[config.mk]
export PLATFORM = asap7
export DESIGN_NAME = pir_conditioner
export DESIGN_NICKNAME = d
export VERILOG_FILES = /design/src/rtl/pir_conditioner.sv
export SDC_FILE = /design/constraint.sdc
export NUM_CORES = 1
export LEC_CHECK = 0
export ABC_AREA = 1
export BUFFER_PORTS_ARGS = -buffer_cell BUFx3_ASAP7_75t_R
export CAP_MARGIN = 40
export CORE_ASPECT_RATIO = 0.8
export CORE_UTILIZATION = 66
export CORNER = TC
export CTS_CLUSTER_DIAMETER = 8
export DETAILED_ROUTE_END_ITERATION = 10
export PLACE_DENSITY_LB_ADDON = 0.05
export REMOVE_ABC_BUFFERS = 1
export SETUP_SLACK_MARGIN = 2.0
export SLEW_MARGIN = 20
export SYNTH_ARGS = -nofsm -noshare
export SYNTH_HDL_FRONTEND = slang
export SYNTH_SLANG_ARGS = --single-unit
[constraint.sdc]
# times in ps, capacitances in fF
create_clock -name clk -period 692 [get_ports clk]
set_input_delay 34.6 -clock clk [delete_from_list [all_inputs] [get_ports clk]]
set_output_delay 34.6 -clock clk [all_outputs]
set_load 5 [all_outputs]
[src/rtl/pir_conditioner.sv]
`default_nettype none
//==============================================================================
// Module   : pir_conditioner
// Desc     : Three-zone PIR conditioner: 2-flop sync, debounce, per-zone holdoff
//            and single-cycle motion events. Define PIR_VOTE_EN for 2-zone voting.
// Revision : 1.0 - initial release
//==============================================================================
module pir_conditioner #(
    parameter int DEBOUNCE_CYCLES = 2,
    parameter int HOLDOFF_CYCLES  = 16,
    parameter int VOTE_WINDOW     = 8
) (
    input  logic       clk,
    input  logic       rst_n,
    input  logic       pir_sensor_1,
    input  logic       pir_sensor_2,
    input  logic       pir_sensor_3,
    input  logic       stop_alarm,
    output logic       motion_event,
    output logic [2:0] zone_mask,
    output logic [2:0] zone_active
);

    typedef enum logic [1:0] {
        ST_IDLE    = 2'd0,
        ST_COUNT   = 2'd1,
        ST_ACTIVE  = 2'd2,
        ST_HOLDOFF = 2'd3
    } zone_state_e;

    localparam logic [7:0]  c_DEB_LIMIT = DEBOUNCE_CYCLES[7:0];
    localparam logic [15:0] c_HOLD_LOAD = HOLDOFF_CYCLES[15:0];

    if (DEBOUNCE_CYCLES < 1 || DEBOUNCE_CYCLES > 255 || HOLDOFF_CYCLES < 1 ||
        HOLDOFF_CYCLES > 65535 || VOTE_WINDOW < 1) begin : g_param_check
        $error("pir_conditioner: parameter out of legal range");
    end

    logic [2:0] pir_w;
    logic [2:0] meta_q;
    logic [2:0] sync_q;
    logic [2:0] active_w;
    logic       fire_w;
    logic       motion_event_q;
    logic [2:0] zone_mask_q;

    assign pir_w = {pir_sensor_3, pir_sensor_2, pir_sensor_1};

    // Disarm also flushes the synchronizers so qualification restarts from the raw pin.
    always_ff @(posedge clk) begin
        if (!rst_n || stop_alarm) begin
            meta_q <= '0;
            sync_q <= '0;
        end else begin
            meta_q <= pir_w;
            sync_q <= meta_q;
        end
    end

`ifdef PIR_VOTE_EN
    logic [2:0] fresh_w;
`endif

    for (genvar g = 0; g < 3; g++) begin : g_zone
        zone_state_e state_q, state_d;
        logic [7:0]  deb_q, deb_d;
        logic [15:0] hold_q, hold_d;
        logic        act_q;
        logic        consume_w;

        assign consume_w = fire_w & active_w[g];

        always_comb begin
            state_d = state_q;
            deb_d   = deb_q;
            hold_d  = hold_q;
            if (stop_alarm) begin
                state_d = ST_IDLE;
                deb_d   = '0;
                hold_d  = '0;
            end else begin
                case (state_q)
                    ST_IDLE: begin
                        if (sync_q[g]) begin
                            state_d = ST_COUNT;
                            deb_d   = 8'd1;
                        end
                    end
                    ST_COUNT: begin
                        if (!sync_q[g]) begin
                            state_d = ST_IDLE;
                            deb_d   = '0;
                        end else if (deb_q >= c_DEB_LIMIT) begin
                            state_d = ST_ACTIVE;
                            deb_d   = '0;
                        end else begin
                            deb_d = deb_q + 8'd1;
                        end
                    end
                    ST_ACTIVE: begin
                        if (consume_w) begin
                            state_d = ST_HOLDOFF;
                            hold_d  = c_HOLD_LOAD;
                        end else if (!sync_q[g]) begin
                            state_d = ST_IDLE;
                        end
                    end
                    ST_HOLDOFF: begin
                        if (hold_q <= 16'd1) begin
                            state_d = ST_IDLE;
                            hold_d  = '0;
                        end else begin
                            hold_d = hold_q - 16'd1;
                        end
                    end
                    default: state_d = ST_IDLE;
                endcase
            end
        end

        always_ff @(posedge clk) begin
            if (!rst_n) begin
                state_q <= ST_IDLE;
                deb_q   <= '0;
                hold_q  <= '0;
                act_q   <= 1'b0;
            end else begin
                state_q <= state_d;
                deb_q   <= deb_d;
                hold_q  <= hold_d;
                act_q   <= (state_d == ST_ACTIVE);
            end
        end

        assign active_w[g]    = (state_q == ST_ACTIVE);
        assign zone_active[g] = act_q;

`ifdef PIR_VOTE_EN
        // Marks the first cycle a zone sits in ACTIVE: a vote needs a new arrival.
        logic fresh_q;
        always_ff @(posedge clk) begin
            if (!rst_n) begin
                fresh_q <= 1'b0;
            end else begin
                fresh_q <= (state_d == ST_ACTIVE) && (state_q != ST_ACTIVE);
            end
        end
        assign fresh_w[g] = fresh_q;
`endif
    end

`ifdef PIR_VOTE_EN
    localparam logic [15:0] c_WIN_LOAD = VOTE_WINDOW[15:0];

    logic [15:0] win_q, win_d;
    logic        two_active_w;
    logic        two_fresh_w;

    assign two_active_w = (active_w[0] & active_w[1]) | (active_w[0] & active_w[2]) |
                          (active_w[1] & active_w[2]);
    assign two_fresh_w  = (fresh_w[0] & fresh_w[1]) | (fresh_w[0] & fresh_w[2]) |
                          (fresh_w[1] & fresh_w[2]);
    assign fire_w = !stop_alarm && (|fresh_w) && two_active_w &&
                    ((win_q != 16'd0) || two_fresh_w);

    always_comb begin
        win_d = win_q;
        if (stop_alarm || fire_w) begin
            win_d = '0;
        end else if ((|fresh_w) && (win_q == 16'd0)) begin
            win_d = c_WIN_LOAD;
        end else if (win_q != 16'd0) begin
            win_d = win_q - 16'd1;
        end
    end

    always_ff @(posedge clk) begin
        if (!rst_n) begin
            win_q <= '0;
        end else begin
            win_q <= win_d;
        end
    end
`else
    assign fire_w = !stop_alarm && (|active_w);
`endif

    always_ff @(posedge clk) begin
        if (!rst_n) begin
            motion_event_q <= 1'b0;
            zone_mask_q    <= '0;
        end else begin
            motion_event_q <= fire_w;
            if (fire_w) begin
                zone_mask_q <= active_w;
            end
        end
    end

    assign motion_event = motion_event_q;
    assign zone_mask    = zone_mask_q;

endmodule
`default_nettype wire

[asap7_excerpts/config.mk]
# Excerpt of asap7/config.mk
# A value set with ?= is a default, which the design's own settings replace.
export DONT_USE_CELLS          = *x1p*_ASAP7* *xp*_ASAP7*
export DONT_USE_CELLS          += SDF* ICG*
export PLACE_DENSITY ?= 0.60
export MIN_ROUTING_LAYER       ?= M2
export MIN_CLK_ROUTING_LAYER   ?= M4
export MAX_ROUTING_LAYER       ?= M7
[asap7_excerpts/tech.lef]
# Excerpt of asap7/lef/asap7_tech_1x_201209.lef
LAYER M1
  TYPE ROUTING ;
  DIRECTION VERTICAL ;
  PITCH 0.036 ;
  WIDTH 0.018 ;
END M1
LAYER M2
  TYPE ROUTING ;
  DIRECTION HORIZONTAL ;
  WIDTH 0.018 ;
  PITCH 0.045 0.036 ;
END M2
LAYER M3
  TYPE ROUTING ;
  DIRECTION VERTICAL ;
  PITCH 0.036 ;
  WIDTH 0.018 ;
END M3
LAYER M4
  TYPE ROUTING ;
  DIRECTION HORIZONTAL ;
  PITCH 0.048 ;
  WIDTH 0.024 ;
END M4
LAYER M5
  TYPE ROUTING ;
  DIRECTION VERTICAL ;
  PITCH 0.048 ;
  WIDTH 0.024 ;
END M5
LAYER M6
  TYPE ROUTING ;
  DIRECTION HORIZONTAL ;
  PITCH 0.064 ;
  WIDTH 0.032 ;
END M6
LAYER M7
  TYPE ROUTING ;
  DIRECTION VERTICAL ;
  PITCH 0.064 ;
  WIDTH 0.032 ;
  TYPE ROUTING ;
  DIRECTION VERTICAL ;
END M7
# Excerpt of asap7/lef/asap7sc7p5t_28_R_1x_220121a.lef
SITE asap7sc7p5t
  CLASS CORE ;
  SIZE 0.054 BY 0.270 ;
END asap7sc7p5t
[asap7_excerpts/setRC.tcl]
# Excerpt of asap7/setRC.tcl
# kohm/um and fF/um, for estimates until the routed wires are extracted.
set_layer_rc -layer M2 -resistance 4.62311E-02 -capacitance 1.84542E-01
set_layer_rc -layer M3 -resistance 3.63251E-02 -capacitance 1.53955E-01
set_layer_rc -layer M4 -resistance 2.03083E-02 -capacitance 1.89434E-01
set_layer_rc -layer M5 -resistance 1.93005E-02 -capacitance 1.71593E-01
set_layer_rc -layer M6 -resistance 1.18619E-02 -capacitance 1.76146E-01
set_layer_rc -layer M7 -resistance 1.25311E-02 -capacitance 1.47030E-01
set_wire_rc -signal -resistance 3.23151E-02 -capacitance 1.73323E-01
set_wire_rc -clock -resistance 5.13971E-02 -capacitance 1.44549E-01
[asap7_excerpts/cells.lib]
/* Excerpt of the cell library that the flow read, with its values unchanged. It holds, for a
   selection of cell families, the type with the most total area after synthesis. Some cells of the
   worst setup path after layout are included. Some of that path's arcs have their delay table, with
   only the index points near the path's slews and loads. Where several tables fit an arc's edges,
   the slowest sets its delay; tables that set no delay on this path are left out. Further tables
   are examples, with their first few index points only. All files have the units and conditions of
   the first. Everything else is left out. */
/* asap7/lib/NLDM/asap7sc7p5t_AO_RVT_TT_nldm_211120.lib.gz */
library (asap7sc7p5t_AO_RVT_TT_nldm_211120) {
  delay_model : table_lookup;
  capacitive_load_unit (1,ff);
  leakage_power_unit : "1pW";
  time_unit : "1ps";
  voltage_unit : "1V";
  nom_temperature : 25;
  nom_voltage : 0.7;
  operating_conditions (PVT_0P7V_25C) {
    process : 1;
    temperature : 25;
    voltage : 0.7;
  }
  lu_table_template (delay_template_7x7_x1) {
    variable_1 : input_net_transition;
    variable_2 : total_output_net_capacitance;
  }
  cell (AOI21x1_ASAP7_75t_R) {
    area : 0.11664;
    leakage_power () {
      value : 126.959;
    }
    pin (Y) {
      direction : output;
      function : "(!A1 * !B) + (!A2 * !B)";
      max_capacitance : 23.04;
      timing () {
        related_pin : "B";
        timing_sense : negative_unate;
        timing_type : combinational;
        when : "(A1 * !A2)";
        cell_rise (delay_template_7x7_x1) {
          index_1 ("20, 40, 80, 160, 320");
          index_2 ("0.36, 0.72, 1.44, 2.88, 5.76, 11.52");
          values ( \
            "13.0771, 14.8806, 17.9231, 23.5692, 34.8207, 57.2122", \
            "16.8376, 19.17, 23.2923, 30.0869, 41.5055, 63.7484", \
            "21.7051, 24.8988, 30.3837, 39.5375, 54.1464, 77.5279", \
            "28.1571, 32.4026, 39.7459, 52.1511, 71.3536, 102.296", \
            "36.7224, 42.3474, 52.0501, 68.4358, 94.4841, 135.466" \
          );
        }
      }
    }
    pin (A1) {
      direction : input;
      capacitance : 1.11252;
      rise_capacitance : 1.09883;
      fall_capacitance : 1.11252;
    }
    pin (A2) {
      direction : input;
      capacitance : 0.963289;
      rise_capacitance : 0.963289;
      fall_capacitance : 0.962465;
    }
    pin (B) {
      direction : input;
      capacitance : 1.13437;
      rise_capacitance : 1.13437;
      fall_capacitance : 1.1324;
    }
  }
}
/* asap7/lib/NLDM/asap7sc7p5t_INVBUF_RVT_TT_nldm_220122.lib.gz */
library (asap7sc7p5t_INVBUF_RVT_TT_nldm_211120) {
  lu_table_template (delay_template_7x7_x1) {
    variable_1 : input_net_transition;
    variable_2 : total_output_net_capacitance;
  }
  cell (BUFx2_ASAP7_75t_R) {
    area : 0.0729;
    pin (Y) {
      direction : output;
      function : "A";
      max_capacitance : 92.16;
      timing () {
        related_pin : "A";
        timing_sense : positive_unate;
        timing_type : combinational;
        cell_rise (delay_template_7x7_x1) {
          index_1 ("5, 10");
          index_2 ("1.44, 2.88");
          values ( \
            "17.1391, 20.4947", \
            "18.9382, 22.2233" \
          );
        }
      }
    }
    pin (A) {
      direction : input;
      capacitance : 0.534279;
      rise_capacitance : 0.534279;
      fall_capacitance : 0.53423;
    }
  }
  cell (INVx2_ASAP7_75t_R) {
    area : 0.05832;
    pin (Y) {
      direction : output;
      function : "!A";
      max_capacitance : 92.16;
      timing () {
        related_pin : "A";
        timing_sense : negative_unate;
        timing_type : combinational;
        cell_fall (delay_template_7x7_x1) {
          index_1 ("20, 40, 80, 160");
          index_2 ("1.44, 2.88, 5.76, 11.52, 23.04, 46.08");
          values ( \
            "9.59509, 12.9774, 18.1067, 27.4291, 46.1422, 83.5147", \
            "12.5998, 17.2747, 24.2315, 34.7631, 53.3924, 90.5851", \
            "16.4394, 22.9061, 32.6405, 46.77, 67.9027, 104.956", \
            "21.1929, 30.1373, 43.4081, 62.7872, 91.71, 134.283" \
          );
        }
      }
    }
    pin (A) {
      direction : input;
      capacitance : 1.19281;
      rise_capacitance : 1.19281;
      fall_capacitance : 1.19161;
    }
  }
}
/* asap7/lib/NLDM/asap7sc7p5t_OA_RVT_TT_nldm_211120.lib.gz */
library (asap7sc7p5t_OA_RVT_TT_nldm_211120) {
  cell (OA21x2_ASAP7_75t_R) {
    area : 0.10206;
    leakage_power () {
      value : 177.822;
    }
    pin (Y) {
      direction : output;
      function : "(A1 * B) + (A2 * B)";
      max_capacitance : 92.16;
    }
    pin (A1) {
      direction : input;
      capacitance : 0.554684;
      rise_capacitance : 0.547145;
      fall_capacitance : 0.554684;
    }
    pin (A2) {
      direction : input;
      capacitance : 0.584891;
      rise_capacitance : 0.583924;
      fall_capacitance : 0.584891;
    }
    pin (B) {
      direction : input;
      capacitance : 0.572654;
      rise_capacitance : 0.572654;
      fall_capacitance : 0.565111;
    }
  }
}
/* asap7/lib/NLDM/asap7sc7p5t_SEQ_RVT_TT_nldm_220123.lib */
library (asap7sc7p5t_SEQ_RVT_TT_nldm_220123) {
  power_lut_template (passive_power_template_7x1) {
    variable_1 : input_transition_time;
  }
  cell (DFFHQNx1_ASAP7_75t_R) {
    area : 0.2916;
    leakage_power () {
      value : 229.737;
    }
    pin (QN) {
      direction : output;
      function : "IQN";
      max_capacitance : 46.08;
    }
    pin (CLK) {
      direction : input;
      capacitance : 0.474736;
      rise_capacitance : 0.474467;
      fall_capacitance : 0.474736;
      internal_power () {
        when : "(!D * !QN)";
        fall_power (passive_power_template_7x1) {
          index_1 ("5, 10");
          values ( \
            "0.573837, 0.570405" \
          );
        }
      }
    }
    pin (D) {
      direction : input;
      capacitance : 0.558822;
      rise_capacitance : 0.558822;
      fall_capacitance : 0.555706;
    }
    ff (IQN,IQNN) {
      clocked_on : "CLK";
      next_state : "!D";
    }
  }
}
/* asap7/lib/NLDM/asap7sc7p5t_SIMPLE_RVT_TT_nldm_211120.lib.gz */
library (asap7sc7p5t_SIMPLE_RVT_TT_nldm_211120) {
  lu_table_template (delay_template_7x7_x1) {
    variable_1 : input_net_transition;
    variable_2 : total_output_net_capacitance;
  }
  cell (NAND2x1_ASAP7_75t_R) {
    area : 0.08748;
    leakage_power () {
      value : 91.2355;
    }
    pin (Y) {
      direction : output;
      function : "(!A) + (!B)";
      max_capacitance : 46.08;
    }
    pin (A) {
      direction : input;
      capacitance : 0.990183;
      rise_capacitance : 0.990183;
      fall_capacitance : 0.953971;
    }
    pin (B) {
      direction : input;
      capacitance : 0.990331;
      rise_capacitance : 0.988843;
      fall_capacitance : 0.990331;
    }
  }
  cell (NOR2x1_ASAP7_75t_R) {
    area : 0.08748;
    leakage_power () {
      value : 82.0628;
    }
    pin (Y) {
      direction : output;
      function : "(!A * !B)";
      max_capacitance : 46.08;
      timing () {
        related_pin : "B";
        timing_sense : negative_unate;
        timing_type : combinational;
        cell_rise (delay_template_7x7_x1) {
          index_1 ("20, 40, 80");
          index_2 ("5.76, 11.52, 23.04, 46.08");
          values ( \
            "32.8967, 55.2697, 99.886, 189.438", \
            "39.4473, 61.8779, 106.531, 195.971", \
            "51.8688, 75.5422, 120.47, 208.914" \
          );
        }
      }
    }
    pin (A) {
      direction : input;
      capacitance : 1.00136;
      rise_capacitance : 0.963743;
      fall_capacitance : 1.00136;
    }
    pin (B) {
      direction : input;
      capacitance : 1.01718;
      rise_capacitance : 1.01718;
      fall_capacitance : 1.01471;
    }
  }
}
Word level (Yosys, flattened, before mapping). Cells that the tools add are included. W data, S select, Z words.

Multiplexer cells: 45. $lt $le $gt $ge: 6. Eq/ne operators: 18. Reductions and logical operators: 21. Add/sub/neg operators: 6. Bitwise gates (word level): 4.

Operators with widths (number): $mux W16 (6); $pmux W16 S2 (3); $mux W8 (9); $le A16 B1 Y1 const B (3); $pmux W8 S2 (3); $sub A16 B1 Y16 const B (3); $mux W2 (21); $add A8 B1 Y8 const B (3); $ge A8 B2 Y1 const B (3); $pmux W2 S4 (3); $eq A2 B2 Y1 const B (9); $reduce_and A2 Y1 (6); $reduce_bool A2 Y1 (6); $eq A2 B1 Y1 const B (3); $logic_not A2 Y1 (3); $ne A2 B1 Y1 const B (3); $ne A2 B2 Y1 const B (3); $and A1 B1 Y1 (3); $reduce_or A3 Y1 (1); $logic_not A1 Y1 (2); $reduce_or A2 Y1 (1); $logic_and A1 B1 Y1 (1); $logic_or A1 B1 Y1 (1); $not A1 Y1 (1).

Logic and storage cells: 116. Register bits: 91.

Logic depth before layout (Yosys ltp).
Depth after elaboration: 8. Gate-level depth with buffers: 9. Gate-level depth less buffers: 9.

Least setup slack after synthesis. Ideal clock, no wire load.

Path kind: reg2reg. Start: register g_zone[1].hold_q[10]. End: register g_zone[1].state_q[0]. Cell stages (with the launch flop): 8. Library setup time: 14.3 ps. Arrival: 240.6 ps. Data required time: 677.7 ps. Buffers on the path: 0. Slack: 437.1 ps. Path through: DFFHQNx1 -> NAND2x2 -> NOR2x2 -> NAND2x1 -> OAI21x1 -> INVx6 -> OA21x2 -> AND2x4.

Word-level cells in the longest chain between the ends: 4.

RTL lines: start: declaration (RTL line 67) `logic [15:0] hold_q, hold_d;`; start signal: assignment (RTL line 130) `hold_q <= hold_d;`; $le A16 B1 Y1 (RTL line 109) `if (hold_q <= 16'd1) begin`; $mux W2 (RTL line 109); $pmux W2 S4 (RTL line 82) `case (state_q)`; $mux W2 (RTL line 77) `if (stop_alarm) begin`; end signal: assignment (RTL line 128) `state_q <= state_d;`; end: declaration (RTL line 65) `zone_state_e state_q, state_d;`.

No other way between the ends. A chain may end at the register's enable or synchronous reset.

Worst setup path in the final report.
Start: input port rst_n. End: register g_zone[2].hold_q[6].

Word-level cells in the longest chain between the ends: 2.

RTL lines: start: declaration (RTL line 14) `input logic rst_n,`; $not A1 Y1 (no line); $reduce_or A2 Y1 (no line); end signal: assignment (RTL line 130); end: declaration (RTL line 67).

No other way between the ends.

Cells and area after synthesis, for the excerpt's cell types.
Instances and area: DFFHQNx1 (number 73, area of all instances 21.287 um^2); AOI21x1 (number 41, area of all instances 4.782 um^2); NOR2x1 (number 45, area of all instances 3.937 um^2); NAND2x1 (number 44, area of all instances 3.849 um^2); OA21x2 (number 27, area of all instances 2.756 um^2); BUFx2 (number 6, area of all instances 0.437 um^2); INVx2 (number 6, area of all instances 0.350 um^2); other types (27) (number 218, area of all instances 20.456 um^2); total (number 460, area of all instances 57.853 um^2).

Slew, load and delay along the final worst setup path. Loads are pin plus wire capacitance. Wire resistance can move a delay away from a plain table lookup.

Path kind: in2reg. Arrival at the input port: 34.6 ps.

Arcs: BUFx2 (timing arc A to Y, edges rise to rise, wire delay to the input 0.0 ps, slew at the input 0.1 ps, fanout 1, load 0.66 fF, cell delay 13.5 ps); BUFx2 (timing arc A to Y, edges rise to rise, wire delay to the input 0.1 ps, slew at the input 7.3 ps, fanout 1, load 0.71 fF, cell delay 16.3 ps); BUFx3 (timing arc A to Y, edges rise to rise, wire delay to the input 0.1 ps, slew at the input 7.5 ps, fanout 8, load 6.45 fF, cell delay 23.3 ps); INVx2 (timing arc A to Y, edges rise to fall, wire delay to the input 1.3 ps, slew at the input 24.3 ps, fanout 5, load 4.17 fF, cell delay 16.2 ps); NOR2x1 (timing arc B to Y, edges fall to rise, wire delay to the input 0.5 ps, slew at the input 20.0 ps, fanout 17, load 15.15 fF, cell delay 68.2 ps); INVx2 (timing arc A to Y, edges rise to fall, wire delay to the input 3.5 ps, slew at the input 140.8 ps, fanout 26, load 32.97 fF, cell delay 98.8 ps); AOI21x1 (timing arc B to Y, edges fall to rise, wire delay to the input 7.8 ps, slew at the input 149.0 ps, fanout 7, load 6.64 fF, cell delay 73.3 ps); INVx3 (timing arc A to Y, edges rise to fall, wire delay to the input 0.8 ps, slew at the input 94.5 ps, fanout 4, load 4.72 fF, cell delay 25.2 ps); AOI21x1 (timing arc B to Y, edges fall to rise, wire delay to the input 0.2 ps, slew at the input 31.6 ps, fanout 1, load 0.64 fF, cell delay 16.9 ps).

Arrival: 400.4 ps. Data required time: 740.3 ps. Slack: 339.9 ps.

==> metrics.csv <==
metric,value,unit
syn_area,57.9,um2
synth-seq-area-share,0.368,
cts_tree,built,
io_buffer_count,12,
layout_commonest_cell,DFFHQNx1,
clkSinkCount,73,
grt_max_degree,27,
cts_resized,0,
arrival,400,ps
critPathMaxFanout,26,
postCtsSetupBuffers,0,
drtIter0Drc,60,
dpl_worst_slack,309,ps
io_pins,13,
nets,490,
viasPerCell,6.57,
outcome,completed,
coreArea,84.4,um2
drv_slew,0,
p_leak,63.2,nW
start_kind,input pin,
die_y,10.4,um
use_m2,0.213,
ir_drop,0.00335,V
cp.required,740,ps
register_area,21.3,um2
synth-seq-cells,73,
grt_pass1_vias,3469,
syn_inst,460,
finalHoldViolCount,0,
drtAntennaViolNets,0,
yosysWarnings,1,
finalWirelength,859,um
end_kind,register,
post-route-period-util,0.509,
rows,30,
busiest_layer,M2,
multi_input_area,32.0,um2
n_fill_cell,434,
yosysUniqueCellTypes,34,
max_freq,2840,MHz
period_minus_slack,352,ps
holdBufCountCts,10,
clock_latency,66,ps
rsz0062_at_grt,false,
cts-root-buf,BUFx2,
clk_pin_slew_worst_paths,38,ps
routabilityCongestion,0.531,
wl_per_cell,1.56,um
grt_pass1_wl,1480,um
fin_worst_skew,6.83,ps
gr-usage-m3,0.167,
maxCapViolations,0,
placed_cells_incl_taps,521,
drive_gt1_frac,0.286,
final_cell_mix,"73 x DFFHQNx1, 59 x INVx1, 45 x NOR2x1, 44 x NAND2x1, 41 x AOI21x1",
diodes,0,
crit_type,input pin to register,
m4_usage,0.0309,
die_x,12.5,um
vias,3606,
area_delta_synth_final,7.41,%
grt_usage,0.0878,
numCtsBuffers,9,
dieArea,129,um2
initial_core_util,0.685,
dp_hpwl,644,um
overflow,0,
cts_max_level,3,
timing.final.ws_setup,340,ps
syn_area_per_cell,0.126,um2
cts.path.max_buffers,2,
hold_path_class,input pin to register,
final_cells,549,
dr.pass1.iters,2,
slew_headroom,0.460,
worst_pin_slew,173,ps
power.density,3500,mW/mm2
drc,0,
setup_tns,0,ps
finalSetupViolCount,0,
-- worst paths after layout --
kind                                             end  slack [ps]                  from  cells past startpoint
worst min-delay path            g_zone[1].hold_q[15]          21            stop_alarm                      4
worst max-delay path             g_zone[2].hold_q[6]         340                 rst_n                      9
worst max register to register  g_zone[1].state_q[0]         401  g_zone[1].hold_q[10]                      7
worst min register to register             sync_q[1]          46             meta_q[1]                      1
-- flip-flops by register name, summed over array words and instances, names as in the netlist --
register        flops
zone_mask           3
g_zone.hold_q      48
motion_event        1
g_zone.state_q      6
g_zone.deb_q        6
meta_q              3
g_zone.act_q        3
sync_q              3
-- power breakdown --
part / leakage, nW / switching, mW / internal, mW / total, mW
logic: 45.0 / 0.00464 / 0.00256 / 0.00725
registers: 16.0 / 0.000278 / 0.124 / 0.124
clock network: 2.21 / 0.0470 / 0.0391 / 0.0860
-- stage by stage --
stage	util	hold slack, ps	instance area [um2]	power (mW)
final	0.736	20.6	62.1	0.218
after global routing	0.736	15.0	62.1	0.223
after CTS	0.734	0.990	62.0	0.218
after detailed placement	0.705	49.6	59.5	0.136
after global placement	0.705	49.7	59.5	0.136
after floorplan	-	37.2	56.7	0.134
-- worst max-delay path, stage by stage --
cell	delay, ps
BUFx2	14
BUFx2	16
BUFx3	23
INVx2	16
NOR2x1	68
INVx2	99
AOI21x1	73
INVx3	25
AOI21x1	17
-- routing by layer --
layer	vias up	wire, um
M1	1518	-
M2	1942	375
M3	129	415
M4	17	58
M5	0	10
M6	0	0
M7	-	0
-- cell families after synthesis --
family	Yosys count	synth area share
buffers and inverters	81	0.0791
flip-flops	73	0.368
XOR/XNOR	13	0.0363
AND/OR/NAND/NOR	179	0.303
AO/OA/AOI/OAI	114	0.213
-- cell usage after synthesis, drive strengths merged --
cell | n | area, um2
NAND2 | 53 | 5.16
OA21 | 27 | 2.76
NOR3 | 5 | 0.802
AO21 | 24 | 2.10
AND2 | 25 | 2.36
AOI221 | 1 | 0.204
XOR2 | 8 | 1.28
BUF | 11 | 1.17
OR3 | 8 | 0.700
AND4 | 7 | 0.714
OA211 | 2 | 0.233
OR2 | 7 | 0.612
NOR2 | 51 | 4.81
AOI21 | 41 | 4.78
INV | 70 | 3.41
OAI21 | 18 | 2.10
XNOR2 | 5 | 0.816
NAND3 | 3 | 0.612
AOI211 | 1 | 0.175
OR4 | 1 | 0.102
DFFHQN | 73 | 21.3
AND3 | 19 | 1.66
-- layout make-up --
cell class,count,share of cell area
repair buffers,24,0.0310
multi-input cells,306,0.515
flip-flops and latches,73,0.343
well taps,60,0.0282
clock inverters,4,0.00587
inverters,70,0.0549
clock buffers,12,0.0228
No activity file was read; power rests on OpenSTA's default activity.
